<file path="src/rtl/inexrecur_pkg.sv">
// Shared widths, depth and FSM state type for the inexrecur register-file arbiter.
package inexrecur_pkg;

   localparam int unsigned ADDR_W = 12;
   localparam int unsigned DATA_W = 32;
   localparam int unsigned DEPTH  = 4096;
   localparam int unsigned CNT_W  = 13;

   typedef enum logic [1:0] {
      StIdle,
      StWrite,
      StRead,
      StResp
   } state_e;

endpackage

</file>
<file path="src/rtl/rr_arb2.sv">
// Two-port read arbiter. INEXRECUR_ARB_RR_EN selects round-robin; otherwise fixed
// priority with port 0 winning and no pointer state.
module rr_arb2 (
   input  logic       clk,
   input  logic       rst_n,
   input  logic [1:0] req,
   input  logic       advance,
   output logic [1:0] gnt
);

`ifdef INEXRECUR_ARB_RR_EN
   logic ptr_q;

   // After a grant the pointer favours the port that was not served.
   always_ff @(posedge clk or negedge rst_n) begin
      if (!rst_n) begin
         ptr_q <= 1'b0;
      end else if (advance && (|req)) begin
         ptr_q <= gnt[0];
      end
   end

   always_comb begin
      gnt = 2'b00;
      if (ptr_q) begin
         if (req[1])      gnt = 2'b10;
         else if (req[0]) gnt = 2'b01;
      end else begin
         if (req[0])      gnt = 2'b01;
         else if (req[1]) gnt = 2'b10;
      end
   end
`else
   logic unused_rr;

   assign unused_rr = ^{clk, rst_n, advance};
   assign gnt[0]    = req[0];
   assign gnt[1]    = req[1] & ~req[0];
`endif

endmodule

</file>
<file path="src/rtl/inexrecur_arbiter.sv">
// Serialises one writer and two random-read ports onto a single-port register file.
// Read arbitration policy is chosen by INEXRECUR_ARB_RR_EN (see rr_arb2).
module inexrecur_arbiter
   import inexrecur_pkg::*;
(
   input  logic              clk,
   input  logic              rst_n,
   input  logic              wr_req,
   input  logic [DATA_W-1:0] wr_data,
   output logic              wr_ack,
   output logic              wr_err,
   input  logic              rd0_req,
   input  logic [ADDR_W-1:0] rd0_addr,
   output logic              rd0_ack,
   output logic [DATA_W-1:0] rd0_data,
   output logic              rd0_err,
   input  logic              rd1_req,
   input  logic [ADDR_W-1:0] rd1_addr,
   output logic              rd1_ack,
   output logic [DATA_W-1:0] rd1_data,
   output logic              rd1_err,
   output logic              rf_we,
   output logic [DATA_W-1:0] rf_w_data,
   output logic              rf_ran_re,
   output logic [ADDR_W-1:0] rf_ran_r_addr,
   input  logic [DATA_W-1:0] rf_ran_r_data,
   output logic [CNT_W-1:0]  count,
   output logic              full
);

   state_e     state_q;
   logic       rd_port_q;
   logic [1:0] gnt;
   logic       advance;
   logic       rd_hit;

   assign advance = (state_q == StIdle) && !wr_req;
   assign rd_hit  = CNT_W'(rf_ran_r_addr) < count;

   rr_arb2 u_rr_arb2 (
      .clk     (clk),
      .rst_n   (rst_n),
      .req     ({rd1_req, rd0_req}),
      .advance (advance),
      .gnt     (gnt)
   );

   always_ff @(posedge clk or negedge rst_n) begin
      if (!rst_n) begin
         state_q       <= StIdle;
         rd_port_q     <= 1'b0;
         wr_ack        <= 1'b0;
         wr_err        <= 1'b0;
         rd0_ack       <= 1'b0;
         rd0_err       <= 1'b0;
         rd0_data      <= '0;
         rd1_ack       <= 1'b0;
         rd1_err       <= 1'b0;
         rd1_data      <= '0;
         rf_we         <= 1'b0;
         rf_w_data     <= '0;
         rf_ran_re     <= 1'b0;
         rf_ran_r_addr <= '0;
         count         <= '0;
         full          <= 1'b0;
      end else begin
         // Strobes are single-cycle; only IDLE raises the register-file controls.
         wr_ack        <= 1'b0;
         wr_err        <= 1'b0;
         rd0_ack       <= 1'b0;
         rd0_err       <= 1'b0;
         rd1_ack       <= 1'b0;
         rd1_err       <= 1'b0;
         rf_we         <= 1'b0;
         rf_w_data     <= '0;
         rf_ran_re     <= 1'b0;
         rf_ran_r_addr <= '0;
         unique case (state_q)
            StIdle: begin
               if (wr_req) begin
                  state_q   <= StWrite;
                  rf_we     <= !full;
                  rf_w_data <= full ? '0 : wr_data;
               end else if (|gnt) begin
                  state_q       <= StRead;
                  rd_port_q     <= gnt[1];
                  rf_ran_re     <= 1'b1;
                  rf_ran_r_addr <= gnt[1] ? rd1_addr : rd0_addr;
               end
            end
            StWrite: begin
               if (!full) begin
                  count <= count + CNT_W'(1);
                  full  <= (count == CNT_W'(DEPTH - 1));
               end
               wr_ack  <= 1'b1;
               wr_err  <= full;
               state_q <= StResp;
            end
            StRead: begin
               if (rd_port_q) begin
                  rd1_data <= rd_hit ? rf_ran_r_data : '0;
                  rd1_ack  <= 1'b1;
                  rd1_err  <= !rd_hit;
               end else begin
                  rd0_data <= rd_hit ? rf_ran_r_data : '0;
                  rd0_ack  <= 1'b1;
                  rd0_err  <= !rd_hit;
               end
               state_q <= StResp;
            end
            StResp: begin
               state_q <= StIdle;
            end
            default: begin
               state_q <= StIdle;
            end
         endcase
      end
   end

endmodule

</file>
<file path="config.mk">
export PLATFORM = ihp-sg13g2
export DESIGN_NAME = inexrecur_arbiter
export DESIGN_NICKNAME = d
export VERILOG_FILES = /design/src/rtl/inexrecur_pkg.sv /design/src/rtl/rr_arb2.sv /design/src/rtl/inexrecur_arbiter.sv
export SDC_FILE = /design/constraint.sdc
export NUM_CORES = 1
export LEC_CHECK = 0
export BUFFER_PORTS_ARGS = -buffer_cell sg13g2_buf_2
export CAP_MARGIN = 20
export CORE_ASPECT_RATIO = 1.5
export CORE_MARGIN = 20
export CORE_UTILIZATION = 45
export CTS_BUF_LIST = sg13g2_buf_2 sg13g2_buf_4 sg13g2_buf_8
export CTS_CLUSTER_SIZE = 6
export DETAILED_ROUTE_END_ITERATION = 16
export HOLD_SLACK_MARGIN = 0.15
export PLACE_DENSITY_LB_ADDON = 0.15
export SYNTH_ARGS = -nofsm -noshare
export SYNTH_HDL_FRONTEND = slang
export SYNTH_SLANG_ARGS = --single-unit
</file>
<file path="constraint.sdc">
create_clock -name clk -period 2.6 [get_ports clk]
set_input_delay 0.26 -clock clk [delete_from_list [all_inputs] [get_ports clk]]
set_output_delay 0.26 -clock clk [all_outputs]
set_load 0.01 [all_outputs]
</file>
Word level (Yosys, flattened, before mapping)
Index checks and enable logic that the tools add are counted.

word-level totals
  input bits = 93
  output and inout bits = 130
  flip-flop bits (word level) = 133
  word-level logic and storage cells = 64

cells by class
  equal/unequal tests = 5
  muxes and demuxes = 27
  $lt $le $gt $ge = 1
  $add $sub $neg = 1
  reductions and logical operators = 9
  bitwise gates (word level) = 5

operators by type and width
  cell                   count
  $mux 32                4
  $mux 12                4
  $mux 1                 16
  $add 13x1->13 const B  1
  $eq 13x12->1 const B   1
  $lt 12x13->1           1
  $pmux 2 s3             1
  $reduce_and 2->1       3
  $eq 2x2->1 const B     2
  $mux 2                 2
  $not 1->1              4
  $reduce_or 2->1        2
  $ne 3x2->1 const B     1
  $reduce_and 3->1       1
  $eq 2x1->1 const B     1
  $logic_not 1->1        2
  $logic_not 2->1        1
  $and 1x1->1            1

Depth between registers and ports, before layout
Gate-level depths: netlist (run 1).

  word-level depth = 6
  depth in mapped cells = 9
  gate-level depth less buffers = 6

Hierarchy
Synthesis (run 1) repeated with hierarchy kept, for this count alone.

unflattened totals
  cell total of the unflattened synthesis = 456
  area, all modules = 10334.7 um^2

by module, submodules not included
  module             area an instance (um^2)  times used  cells each
  inexrecur_arbiter  10314.8                  1           454
  rr_arb2            20.0                     1           2

Worst setup path before layout (run 1)
No wires, ideal clock.

  kind = reg2reg
  start = register count[9]
  end = register rd0_data[0]
  clock period less this slack = 1.168 ns
  data required time = 2.481 ns
  library setup time = 0.119 ns
  cell stages (with the launch flop) = 9
  buffers on the path = 3
  arrival time = 1.049 ns
  path slack = 1.432 ns
  cell sequence = dfrbpq_1 -> xnor2_1 -> nand3_1 -> nor4_2 -> o21ai_1 -> buf_4 -> buf_16 -> buf_16 -> a21o_1

on the way
  cells in the longest elaborated chain, start to end = 2

RTL lines
  element                 RTL line                  source
  from (decl)             inexrecur_arbiter.sv:27   output logic [CNT_W-1:0] count,
  from (signal assigned)  inexrecur_arbiter.sv:93   count <= count + CNT_W'(1);
  $lt 12x13->1            inexrecur_arbiter.sv:38   assign rd_hit = CNT_W'(rf_ran_r_addr) < count;
  $mux 32                 inexrecur_arbiter.sv:106  rd0_data <= rd_hit ? rf_ran_r_data : '0;
  to (signal assigned)    inexrecur_arbiter.sv:106
  to (decl)               inexrecur_arbiter.sv:15   output logic [DATA_W-1:0] rd0_data,

Every way passes these cells.
A chain may end at the register's enable or synchronous reset.

Final worst setup path (run 1)
  start = register count[9]
  end = register rd1_data[26]

on the way
  cells in the longest elaborated chain, start to end = 2

RTL lines
  element               RTL line                  source
  $lt 12x13->1          inexrecur_arbiter.sv:38
  $mux 32               inexrecur_arbiter.sv:102  rd1_data <= rd_hit ? rf_ran_r_data : '0;
  to (signal assigned)  inexrecur_arbiter.sv:102
  to (decl)             inexrecur_arbiter.sv:20   output logic [DATA_W-1:0] rd1_data,

Every way passes these cells.

==> results.md, run 1 <==
- The run finished, with violations left.
- The final reports fail on max-fanout violations.
- By count the netlist is led by sg13g2_dfrbpq_1 (133), sg13g2_nand2_1 (71), sg13g2_and2_1 (68).
- The post-layout minimum cycle time is 1.578 ns.
- In this run, synthesis produced a sequential element count of 133.
- The worst setup path is launched from a flip-flop.
- The placeable core region is 25,170 µm².
- Max-cap violations in this run came to 0.
- The clock-pin slew reported for the worst setup and hold paths after clock tree synthesis is 0.02 ns.
- The maximum clock insertion buffer count is 3.
- The final cell count without fillers is 960.
- Synthesis produced 603 cells.
- The via count is 5,689.
- The number of remaining DRC errors is 0.
- The H-tree generated during clock tree synthesis spans 5 levels.
- After synthesis, the mean cell area works out to 19.13 µm².
- The critical path is of the reg2reg type.
- The floorplan has 51 rows.
- The launching element of the worst setup path is count[9].
- In the post-synthesis netlist, the cell with the most instances is sg13g2_dfrbpq_1.
- The max-slew violation total from the final report is 0.
- Setup repair after global routing left no endpoint under its margin.
- The fill cell instance count of the final layout is 1,266.
- The transition at the pin with the smallest max-transition slack is 0.3992 ns.
- After layout, the design draws a total of 7672 µW.
- The achievable clock frequency is 0.6339 GHz.
- The total power density per cell area is 497.6 nW/µm².
- The detailed router finished its first iteration with 323 violations.
- Clock tree synthesis inserted a total of 49 buffers.
- The first global-routing pass estimated 43.51 mm of wire.
- The number of well taps is 0.
- The analysis attributes to cell leakage a power of 0.7316 µW.
- The maximum number of pins on one net before global-route repair is 17.
- From left edge to right edge, the die measures 170.7 µm.
- The total setup violations reported at the end of the flow is 0.
- The synthesized netlist contains 31 unique library cells.
- Clock tree synthesis found a total of 133 sinks.
- Of all nets on the critical path, the largest fanout is 8.
- The clock tree from TritonCTS is built.
- Ranked by total cell area, the synthesized netlist is headed by sg13g2_dfrbpq_1 (56%), sg13g2_a221oi_1 (8.2%), sg13g2_a21o_1 (7.3%).
- The number of buffer cells added on primary ports is 222.
- The top cell type's share of synthesized area is 0.5648.
- The class of the tightest hold or removal check is in2reg.
- STA puts the critical path data required time at 2.78 ns.
- The number of hold violations in the final report came to 0.
- Of the cells placed in the final design, the portion with a size suffix greater than 1 is 0.2938.
- The number of max-fanout violations in the final report is 1.
- For the worst-skew pair, the clock arrives at the later sink with an insertion delay of 0.30 ns.
- The total instance count after detailed placement is 858.
- Among all flip-flop cells after synthesis, the most frequent one is sg13g2_dfrbpq_1.
- The number of cells on the worst reg-to-reg path is 8.
- The via count normalized by instance count is 5.926.
- When the netlist entered floorplanning its net count stood at 696.
- The cell depth of the worst min-delay path is 3.
- The path with the worst hold slack has its endpoint at rf_ran_r_addr[9].
- The post-route setup TNS is 0 ns.
- The startpoint of the lowest-slack hold path is rd0_addr[9].
- The register-to-register setup slack is 1.02 ns.
- Summed over all layers, the global routing overflow is 0.
- The period utilization is 0.6067.
- In this run the clock root is driven by a sg13g2_buf_8.
- The detailed placer's ending HPWL is 21.56 mm.
- The final layout contains 1,050 nets.
- The category of the worst setup path capture point is a flip-flop.
- Dividing the detail-routed wire length by the instance count gives 29.95 µm.
- The sequential area share after synthesis is 0.5648.
- The repair_antennas step left the layout with diodes totalling 0.
- During I/O placement, the number of pins put on the boundary was 223.
- Summed over all layers, the routed wires come to 28.75 mm.
- Post-CTS repair changed the size of 0 cells.
- The setup fix buffers added after clock tree synthesis is 0.
- The biggest area contributor in the post-synthesis netlist is sg13g2_dfrbpq_1.
- The worst register-to-register path begins at count[9].
- The worst relative slew slack is 0.8408.
- Between clock sinks in the finished design, the worst skew comes to 0.006829 ns.
- For this run, the number of Yosys warnings is 1.
- The die height is 236.1 µm.
- Compared with the post-synthesis result, the final layout area differs by 33.64%.
- For this run, the detailed router's first-pass iteration total came to 4.
- The arrival time of the worst setup path is 1.76 ns.
- The initial antenna violation count is 0.
- The die footprint is 40,310 µm².
- The count of antenna-violating nets left after detailed routing is 0.
- The congestion estimate from routability-driven global placement came to 0.5995.
- The count of hold buffers inserted by post-cts repair is 48.
- The cell area that synthesis handed to floorplanning was 11,540 µm².
- For this run, the total global-route usage over all layers was measured as 0.09655.
- The number of global-route vias before repair is 5,990.
- The worst reg2reg path endpoint is rd1_data[26].
- VDD sags by at most 5823 µV.
- For this configuration, the core starts out at a cell density of 0.4583.
==> power by group <==
part | switching, µW | internal (µW) | total, µW
registers | 211 | 3600 | 3810
clock network | 671 | 1380 | 2050
logic | 934 | 878 | 1810
total | 1820 | 5850 | 7670
==> placed cells by master, fill, tap and decap left out, types with 5 or more instances in the layout <==
| master | count |
|---|---|
| sg13g2_a22oi_1 | 15 |
| sg13g2_inv_1 | 28 |
| sg13g2_xnor2_1 | 9 |
| sg13g2_nand2_1 | 71 |
| sg13g2_nand2b_1 | 7 |
| sg13g2_buf_1 | 94 |
| sg13g2_o21ai_1 | 9 |
| sg13g2_a221oi_1 | 65 |
| sg13g2_nand3_1 | 6 |
| sg13g2_and2_1 | 68 |
| sg13g2_dfrbpq_1 | 133 |
| sg13g2_buf_8 | 49 |
| sg13g2_a21o_1 | 66 |
| sg13g2_nor2b_1 | 40 |
| sg13g2_xor2_1 | 5 |
| sg13g2_buf_2 | 222 |
| sg13g2_dlygate4sd3_1 | 48 |
==> worst max-delay path by stage <==
| stage | to | slack (ns) |
|---|---|---|
| after floorplan | rd0_data[0] | 1.43 |
| final | rd1_data[26] | 1.02 |
| after global placement | rd0_data[26] | 1.06 |
| after global routing | rd1_data[26] | 0.83 |
| after CTS | rd1_data[26] | 1.02 |
| after detailed placement | rd0_data[29] | 1.03 |
==> kinds of logic after synthesis <==
logic type / share of synthesized area
xor+xnor: 0.01762
flops: 0.5648
buf+inv: 0.08085
compound gates: 0.1793
simple gates: 0.1574
==> per-stage QoR <==
step	setup slack (ns)	area [µm²]	hold slack, ns	utilization
floorplan	1.432	11540	0.3052	-
global placement	1.062	13450	0.3034	0.5344
detailed placement	1.027	13450	0.3084	0.5344
CTS	1.019	15420	0.1509	0.6125
global route	0.8307	15420	0.1546	0.6125
finish	1.022	15420	0.1552	0.6125
==> metal layers <==
metal | GRT usage | wire [µm]
Metal5 | 0 | 4
Metal4 | 0.001019 | 554
Metal3 | 0.1565 | 13540
Metal2 | 0.2375 | 14650
==> area by class of cell <==
| class | count | area, µm² | area share |
|---|---|---|---|
| timing repair buffer | 364 | 3480 | 0.2257 |
| sequential | 133 | 6516 | 0.4226 |
| clock buffer | 49 | 1156 | 0.07497 |
| multi-input combinational | 383 | 4088 | 0.2652 |
| clock inverter | 5 | 27.22 | 0.001765 |
| inverter | 26 | 150.6 | 0.009768 |
==> sequential cells by signal, indices dropped and copies added, names as in the netlist, 2 cells and up <==
register,flops
rd1_data,32
rf_ran_r_addr,12
rf_w_data,32
state_q,2
count,13
rd0_data,32
==> critical path: stages (launching register included) <==
cell and delay [ns]:
sg13g2_dfrbpq_1 0.24, sg13g2_xnor2_1 0.12, sg13g2_nand3_1 0.15, sg13g2_nor2_2 0.16, sg13g2_buf_1 0.18, sg13g2_buf_1 0.18
sg13g2_buf_1 0.18, sg13g2_a221oi_1 0.11, sg13g2_a21o_1 0.14
No activity file was read; power rests on OpenSTA's default activity.
==> run 2: changes to the inputs <==
==> constraint.sdc (replaced) <==
create_clock -name clk -period 1.4 [get_ports clk]
set_input_delay 0.14 -clock clk [delete_from_list [all_inputs] [get_ports clk]]
set_output_delay 0.14 -clock clk [all_outputs]
set_load 0.01 [all_outputs]
==> results.md, run 2 (synthesis gave the netlist of run 1 again) <==
- The number of inserted diodes is 0 (unchanged).
- The average wire per standard cell is 29.23 µm (-2.4%).
- The effective utilization at floorplan is 0.4583 (unchanged).
- The highest net fanout along the worst path is 6 (-2).
- STA classifies the critical path startpoint as an input port.
- The total setup violations reported at the end of the flow came to 1 (+1).
- The total non-filler cell area in the finished layout is 16,700 µm² (+8.3%).
- The clock latency on the worst-skew pair was 0.30 ns (about the same).
- The max-slew violation total from the final report is 0 (unchanged).
- The die footprint is 40,310 µm² (unchanged).
- The detailed-routed wire length on Metal4 is 726 µm (+31%).
- The wire length after detailed routing is 30.14 mm (+4.8%).
- The initial antenna violation count is 0 (unchanged).
- In the layout the commonest cells are sg13g2_buf_2 (233), sg13g2_dfrbpq_1 (131), sg13g2_dlygate4sd3_1 (95).
- The leakage component of the power is 0.6924 µW (-5.4%).
- The iteration-0 DRC count of the detailed router was 348 (+7.7%).
- The path class of the tightest hold or removal check is in2async.
- The CTS buffer count was 49 (unchanged).
- The clock skew is 0.006618 ns (-0.0002115 ns).
- The category of the worst setup path capture point is a flip-flop.
- The placed instance area came to 13,890 µm² (+3.3%).
- The total instance count after detailed placement is 878 (+2.3%).
- In this run the critical register-to-register path is launched from state_q[0].
- The clock-pin slew reported for the worst setup and hold paths after clock tree synthesis came to 0.02 ns (about the same).
- The total overflow reported by the global router is 0 (unchanged).
- The checks that failed: max-fanout violations, negative setup slack.
- The final cell count without fillers is 1,031 (+7.4%).
- The number of well taps is 0 (unchanged).
- The maximum number of pins on one net before global-route repair was 17 (unchanged).
- In the finished design, the share of the clock period the worst path needs comes to 1.012.
- The placer congestion estimate was 0.5985 (-0.17%).
- The H-tree depth was 5 (unchanged).
- The cell sitting at the root of the clock tree is a sg13g2_buf_8.
- Compared with the post-synthesis result, the final layout area differs by 44.76%.
- The total of max-cap violations is 0 (unchanged).
- The number of buffer cells added on primary ports was 222 (unchanged).
- The post-place setup slack is 0.07615 ns (-0.9509 ns).
- The utilization of the core after routing is 0.6635 (+0.05097).
- The arrival time of the worst setup path is 1.59 ns (-0.17 ns).
- The cell row count is 51 (unchanged).
- The die height came to 236.1 µm (unchanged).
- The number of nets in the layout is 1,121 (+6.8%).
- The via count came to 5,979 (+5.1%).
- The run finished, with violations left.
- The setup slack of the critical path after layout is -0.01616 ns (-1.039 ns).
- The length of the first detailed-routing pass in iterations is 5 (+1).
- The Metal3 layer wire length in the routed design came to 13.89 mm (+2.6%).
- The launching element of the worst setup path is wr_req.
- The number of remaining DRC errors is 0 (unchanged).
- The placeable core region is 25,170 µm² (unchanged).
- The number of clock sinks was 133 (unchanged).
- The count of antenna-violating nets left after detailed routing came to 0 (unchanged).
- The largest registers in the layout are rd0_data: 32 flops, rd1_data: 32 flops, rf_w_data: 32 flops.
- The clock tree from TritonCTS is built.
- The setup path with the least slack is of type in2reg.
- The detailed placer's ending HPWL is 21.83 mm (+1.3%).
- The total power density per cell area is 873.1 nW/µm² (+75%).
- The worst relative slew slack was 0.8334 (-0.007359).
- The total routed wire length on the Metal2 layer is 15.53 mm (+6.0%).
- The number of global-route vias before repair is 6,284 (+4.9%).
- The total track usage is 0.09982 (+0.003272).
- The power after layout is 14,580 µW (+90%).
- The most common cell after layout, fill and taps aside is sg13g2_buf_2.
- The data required time of the critical path came to 1.58 ns (-1.20 ns).
- Derived from the worst setup path, the maximum achievable clock frequency is 0.7061 GHz.
- The maximum clock insertion buffer count is 3 (unchanged).
- The number of max-fanout violations in the final report is 1 (unchanged).
- The number of I/O pins is 223 (unchanged).
- The worst IR drop on VDD is 17,570 µV (+200%).
- The transition at the pin with the smallest max-transition slack is 0.4177 ns (+0.01845 ns).
- The post-layout minimum cycle time is 1.416 ns.
- The wire length of the first global-routing pass is 45.00 mm (+3.4%).
- The die extent in x is 170.7 µm (unchanged).
- The number of hold violations in the final report was 0 (unchanged).
- The ratio of cells with drive above 1 in the final layout is 0.3123 (+0.01857).
- The via count normalized by instance count is 5.799 (-2.1%).
[run 2: report_power, final]
group          internal, µW  total, µW  switching [µW]
combinational          1910       3720            1810
clock                  2560       3780            1220
sequential             6680       7080             397
total                 11200      14600            3420
[run 2: worst paths after layout]
kind	slack, ns	endpoint	depth (start not counted)
max	-0.02	rf_ran_r_addr[3]	7
min	0.22	count[12]	2
max reg2reg	0.02	rf_ran_r_addr[3]	5
min reg2reg	0.31	count[1]	1
max in group asynchronous	0.75	rd1_data[8]	3
min in group clk	0.31	count[1]	1
[run 2: area by class of cell]
type,count,area (µm²)
fillers,1123,8470
flip-flops and latches,133,6519
multi-input cells,383,4095
inverters,26,150.6
clock buffers,49,1156
repair buffers,435,4752
clock inverters,5,27.22
[run 2: timing repair]
action / in CTS / in global routing
hold buffers: 95 / 0
endpoints found under the setup margin: 0 / 58
endpoints found under the hold margin: 112 / 0
resized for setup: 0 / 8
setup buffers: 0 / 4
[run 2: through the flow]
step,setup TNS (ns),hold slack [ns]
floorplan,0,0.2265
global placement,0,0.2903
detailed placement,0,0.2909
CTS,0,0.2251
global route,-0.07589,0.2252
finish,-0.01616,0.2185
[run 2: critical path, stage by stage]
cell	delay, ns
sg13g2_dlygate4sd3_1	0.37
sg13g2_buf_2	0.08
sg13g2_nor3_1	0.21
sg13g2_and2_2	0.23
sg13g2_a22oi_1	0.11
sg13g2_dlygate4sd3_1	0.41
sg13g2_inv_1	0.04
[run 2: layer usage]
metal	vias up	share of wire	track usage
Metal1	3062	-	-
Metal2	2780	0.52	0.2473
Metal3	137	0.46	0.1588
Metal4	0	0.024	0.003171
Metal5	-	0	0
==> run 3: changes to the inputs <==
==> constraint.sdc (replaced) <==
create_clock -name clk -period 1.26 [get_ports clk]
set_input_delay 0.126 -clock clk [delete_from_list [all_inputs] [get_ports clk]]
set_output_delay 0.126 -clock clk [all_outputs]
set_load 0.01 [all_outputs]
==> results.md, run 3 (synthesis gave the netlist of run 1 again) <==
- The clock latency on the worst-skew pair is 0.30 ns (about the same).
- The utilization of the core after routing came to 0.6670 (+0.003460).
- The total track usage is 0.1020 (+0.002181).
- The placeable core region is 25,170 µm² (unchanged).
- The via count is 5,978 (-0.017%).
- In the final layout, the registers with the most flip-flops are rd0_data: 32 flops, rd1_data: 32 flops, rf_w_data: 32 flops.
- The number of buffer cells added on primary ports is 222 (unchanged).
- The category of the worst setup path capture point is a flip-flop.
- The critical path goes through nor2b_1 > o21ai_1 > o21ai_1 > buf_4 > buf_2 > a221oi_1 > a21o_1.
- The length of the first detailed-routing pass in iterations was 4 (-1).
- The delay contributed by the slowest stage of the critical path came to 0.19 ns (-0.22 ns).
- The number of cells on the worst reg-to-reg path is 7 (+2).
- The count of antenna-violating nets left after detailed routing came to 0 (unchanged).
- The number of clock sinks is 133 (unchanged).
- The via count normalized by instance count was 5.748 (-0.88%).
- The cell row count came to 51 (unchanged).
- The H-tree depth is 5 (unchanged).
- The die footprint came to 40,310 µm² (unchanged).
- The wire length after detailed routing is 30.58 mm (+1.5%).
- The number of well taps is 0 (unchanged).
- The total overflow reported by the global router was 0 (unchanged).
- The most common cell after layout, fill and taps aside is sg13g2_buf_2.
- The iteration-0 DRC count of the detailed router is 352 (+1.1%).
- The highest net fanout along the worst path is 8 (+2).
- The master cell of the clock root buffer is sg13g2_buf_8.
- The leakage component of the power is 0.6784 µW (-2.0%).
- The number of hold violations in the final report is 0 (unchanged).
- The beginning of the worst register-to-register path is rf_ran_r_addr[10].
- The launching element of the worst setup path is rf_ran_r_addr[10].
- The worst relative slew slack is 0.9052 (+0.07180).
- The most critical setup path has its endpoint at rd0_data[23].
- The total setup violations reported at the end of the flow is 0 (-1).
- The total power density per cell area was 974.2 nW/µm² (+12%).
- For this run, the top clock speed supported by timing is 0.8341 GHz.
- The detailed placer's ending HPWL is 22.23 mm (+1.9%).
- The number of inserted diodes was 0 (unchanged).
- The die extent in x is 170.7 µm (unchanged).
- The number of I/O pins is 223 (unchanged).
- The clock-pin slew reported for the worst setup and hold paths after clock tree synthesis is 0.03 ns (about the same).
- The arrival time of the worst setup path is 1.38 ns (-0.21 ns).
- The CTS buffer count is 49 (unchanged).
- The effective utilization at floorplan is 0.4583 (unchanged).
- The worst IR drop on VDD came to 10,830 µV (-38%).
- The cell type of the slowest stage on the worst timing path is sg13g2_a221oi_1.
- The detailed-routed wire length on Metal4 is 602 µm (-17%).
- The post-layout minimum cycle time is 1.199 ns.
- The most numerous cell on the critical path is sg13g2_o21ai_1.
- The clock skew is 0.008608 ns (+0.001990 ns).
- The maximum clock insertion buffer count came to 3 (unchanged).
- The kind of launch point of the worst setup path is a flip-flop.
- The Metal3 layer wire length in the routed design is 14.01 mm (+0.86%).
- The total instance count after detailed placement came to 888 (+1.1%).
- The worst setup path is of the reg2reg kind.
- The period utilization is 0.9515.
- The total non-filler cell area in the finished layout was 16,790 µm² (+0.52%).
- TritonCTS built the clock tree.
- The placer congestion estimate was 0.5981 (about the same).
- The wire length of the first global-routing pass is 46.25 mm (+2.8%).
- The ratio of cells with drive above 1 in the final layout came to 0.3394 (+0.02710).
- The power after layout came to 16,350 µW (+12%).
- The data required time of the critical path is 1.44 ns (-0.14 ns).
- The average wire per standard cell came to 29.41 µm (+0.59%).
- The number of remaining DRC errors came to 0 (unchanged).
- The signed area change from the synthesized netlist to the final layout is 45.52%.
- The initial antenna violation count was 0 (unchanged).
- The endpoint identified for the worst register-to-register timing path is rd0_data[23].
- The number of global-route vias before repair is 6,380 (+1.5%).
- The number of nets in the layout is 1,130 (+0.80%).
- The placed instance area is 13,930 µm² (+0.30%).
- The register-to-register setup slack is 0.06 ns (+0.04 ns).
- The max-slew violation total from the final report is 0 (unchanged).
- The number of max-fanout violations in the final report is 1 (unchanged).
- The die height is 236.1 µm (unchanged).
- The class of the tightest hold or removal check is in2reg.
- The run finished, with violations left.
- The total of max-cap violations came to 0 (unchanged).
- The checks that failed: max-fanout violations.
- The transition at the pin with the smallest max-transition slack is 0.2377 ns (-0.1800 ns).
- The final cell count without fillers is 1,040 (+0.87%).
- The maximum number of pins on one net before global-route repair is 17 (unchanged).
- The total routed wire length on the Metal2 layer is 15.97 mm (+2.8%).
- In the layout the commonest cells are sg13g2_buf_2 (255), sg13g2_dfrbpq_1 (128), sg13g2_dlygate4sd3_1 (92).
==> run 3: changes by cell type in the layout (fill, tap and decap cells not counted), sizes merged <==
cell / delta
dlygate4sd3: -3
buf: +12
==> run 3: how the worst min path moves through the flow <==
stage                start          endpoint  slack [ns]  depth (start not counted)
2_1_floorplan   wr_data[0]      rf_w_data[0]        0.21                          1
3_3_place_gp    wr_data[8]      rf_w_data[8]        0.28                          2
3_5_place_dp   wr_data[19]     rf_w_data[19]        0.28                          2
4_1_cts            rd0_req  rf_ran_r_addr[1]        0.17                          4
5_1_grt            rd0_req  rf_ran_r_addr[1]        0.21                          4
6_report           rd0_req  rf_ran_r_addr[1]        0.21                          4
==> run 3: layout make-up <==
class	instances	area (µm²)
fillers	1169	8383
flip-flops and latches	133	6525
repair buffers	444	4828
multi-input cells	383	4099
clock buffers	49	1156
inverters	26	152.4
clock inverters	5	27.22
==> run 3: worst max-delay path, delay by kind of cell (launching register included) <==
family          cells  cell delay [ns]
simple gates        1             0.08
flops               1             0.18
compound gates      4             0.57
buf+inv             2             0.25
==> run 3: layer usage <==
layer   up-vias  share of wire  GRT usage
Metal5        -        0.00023          0
Metal2     2783           0.52     0.2572
Metal1     3078              -          -
Metal3      115           0.46     0.1598
Metal4        2          0.020   0.001925
==> run 3: power breakdown <==
group          internal [µW]  switching (µW)
combinational           2190            2020
clock                   2850            1420
sequential              7430             443
total                  12500            3880
==> run 3: metrics by stage <==
| step | hold slack (ns) | TNS, ns | setup slack [ns] |
|---|---|---|---|
| after detailed placement | 0.2770 | -4.016 | -0.1121 |
| after floorplan | 0.2125 | 0 | 0.09204 |
| after global routing | 0.2057 | -0.01205 | -0.004991 |
| final | 0.2083 | 0 | 0.06115 |
| after global placement | 0.2761 | -2.177 | -0.06097 |
| after CTS | 0.1663 | 0 | 0.006633 |
==> run 3: repair_timing <==
item                                    4_1_cts  5_1_grt
hold buffers                                 92        0
resized for setup                             5       27
pin swaps                                     2        9
endpoints found under the setup margin       62       67
setup buffers                                 1        5
hold endpoints to repair                    113        0
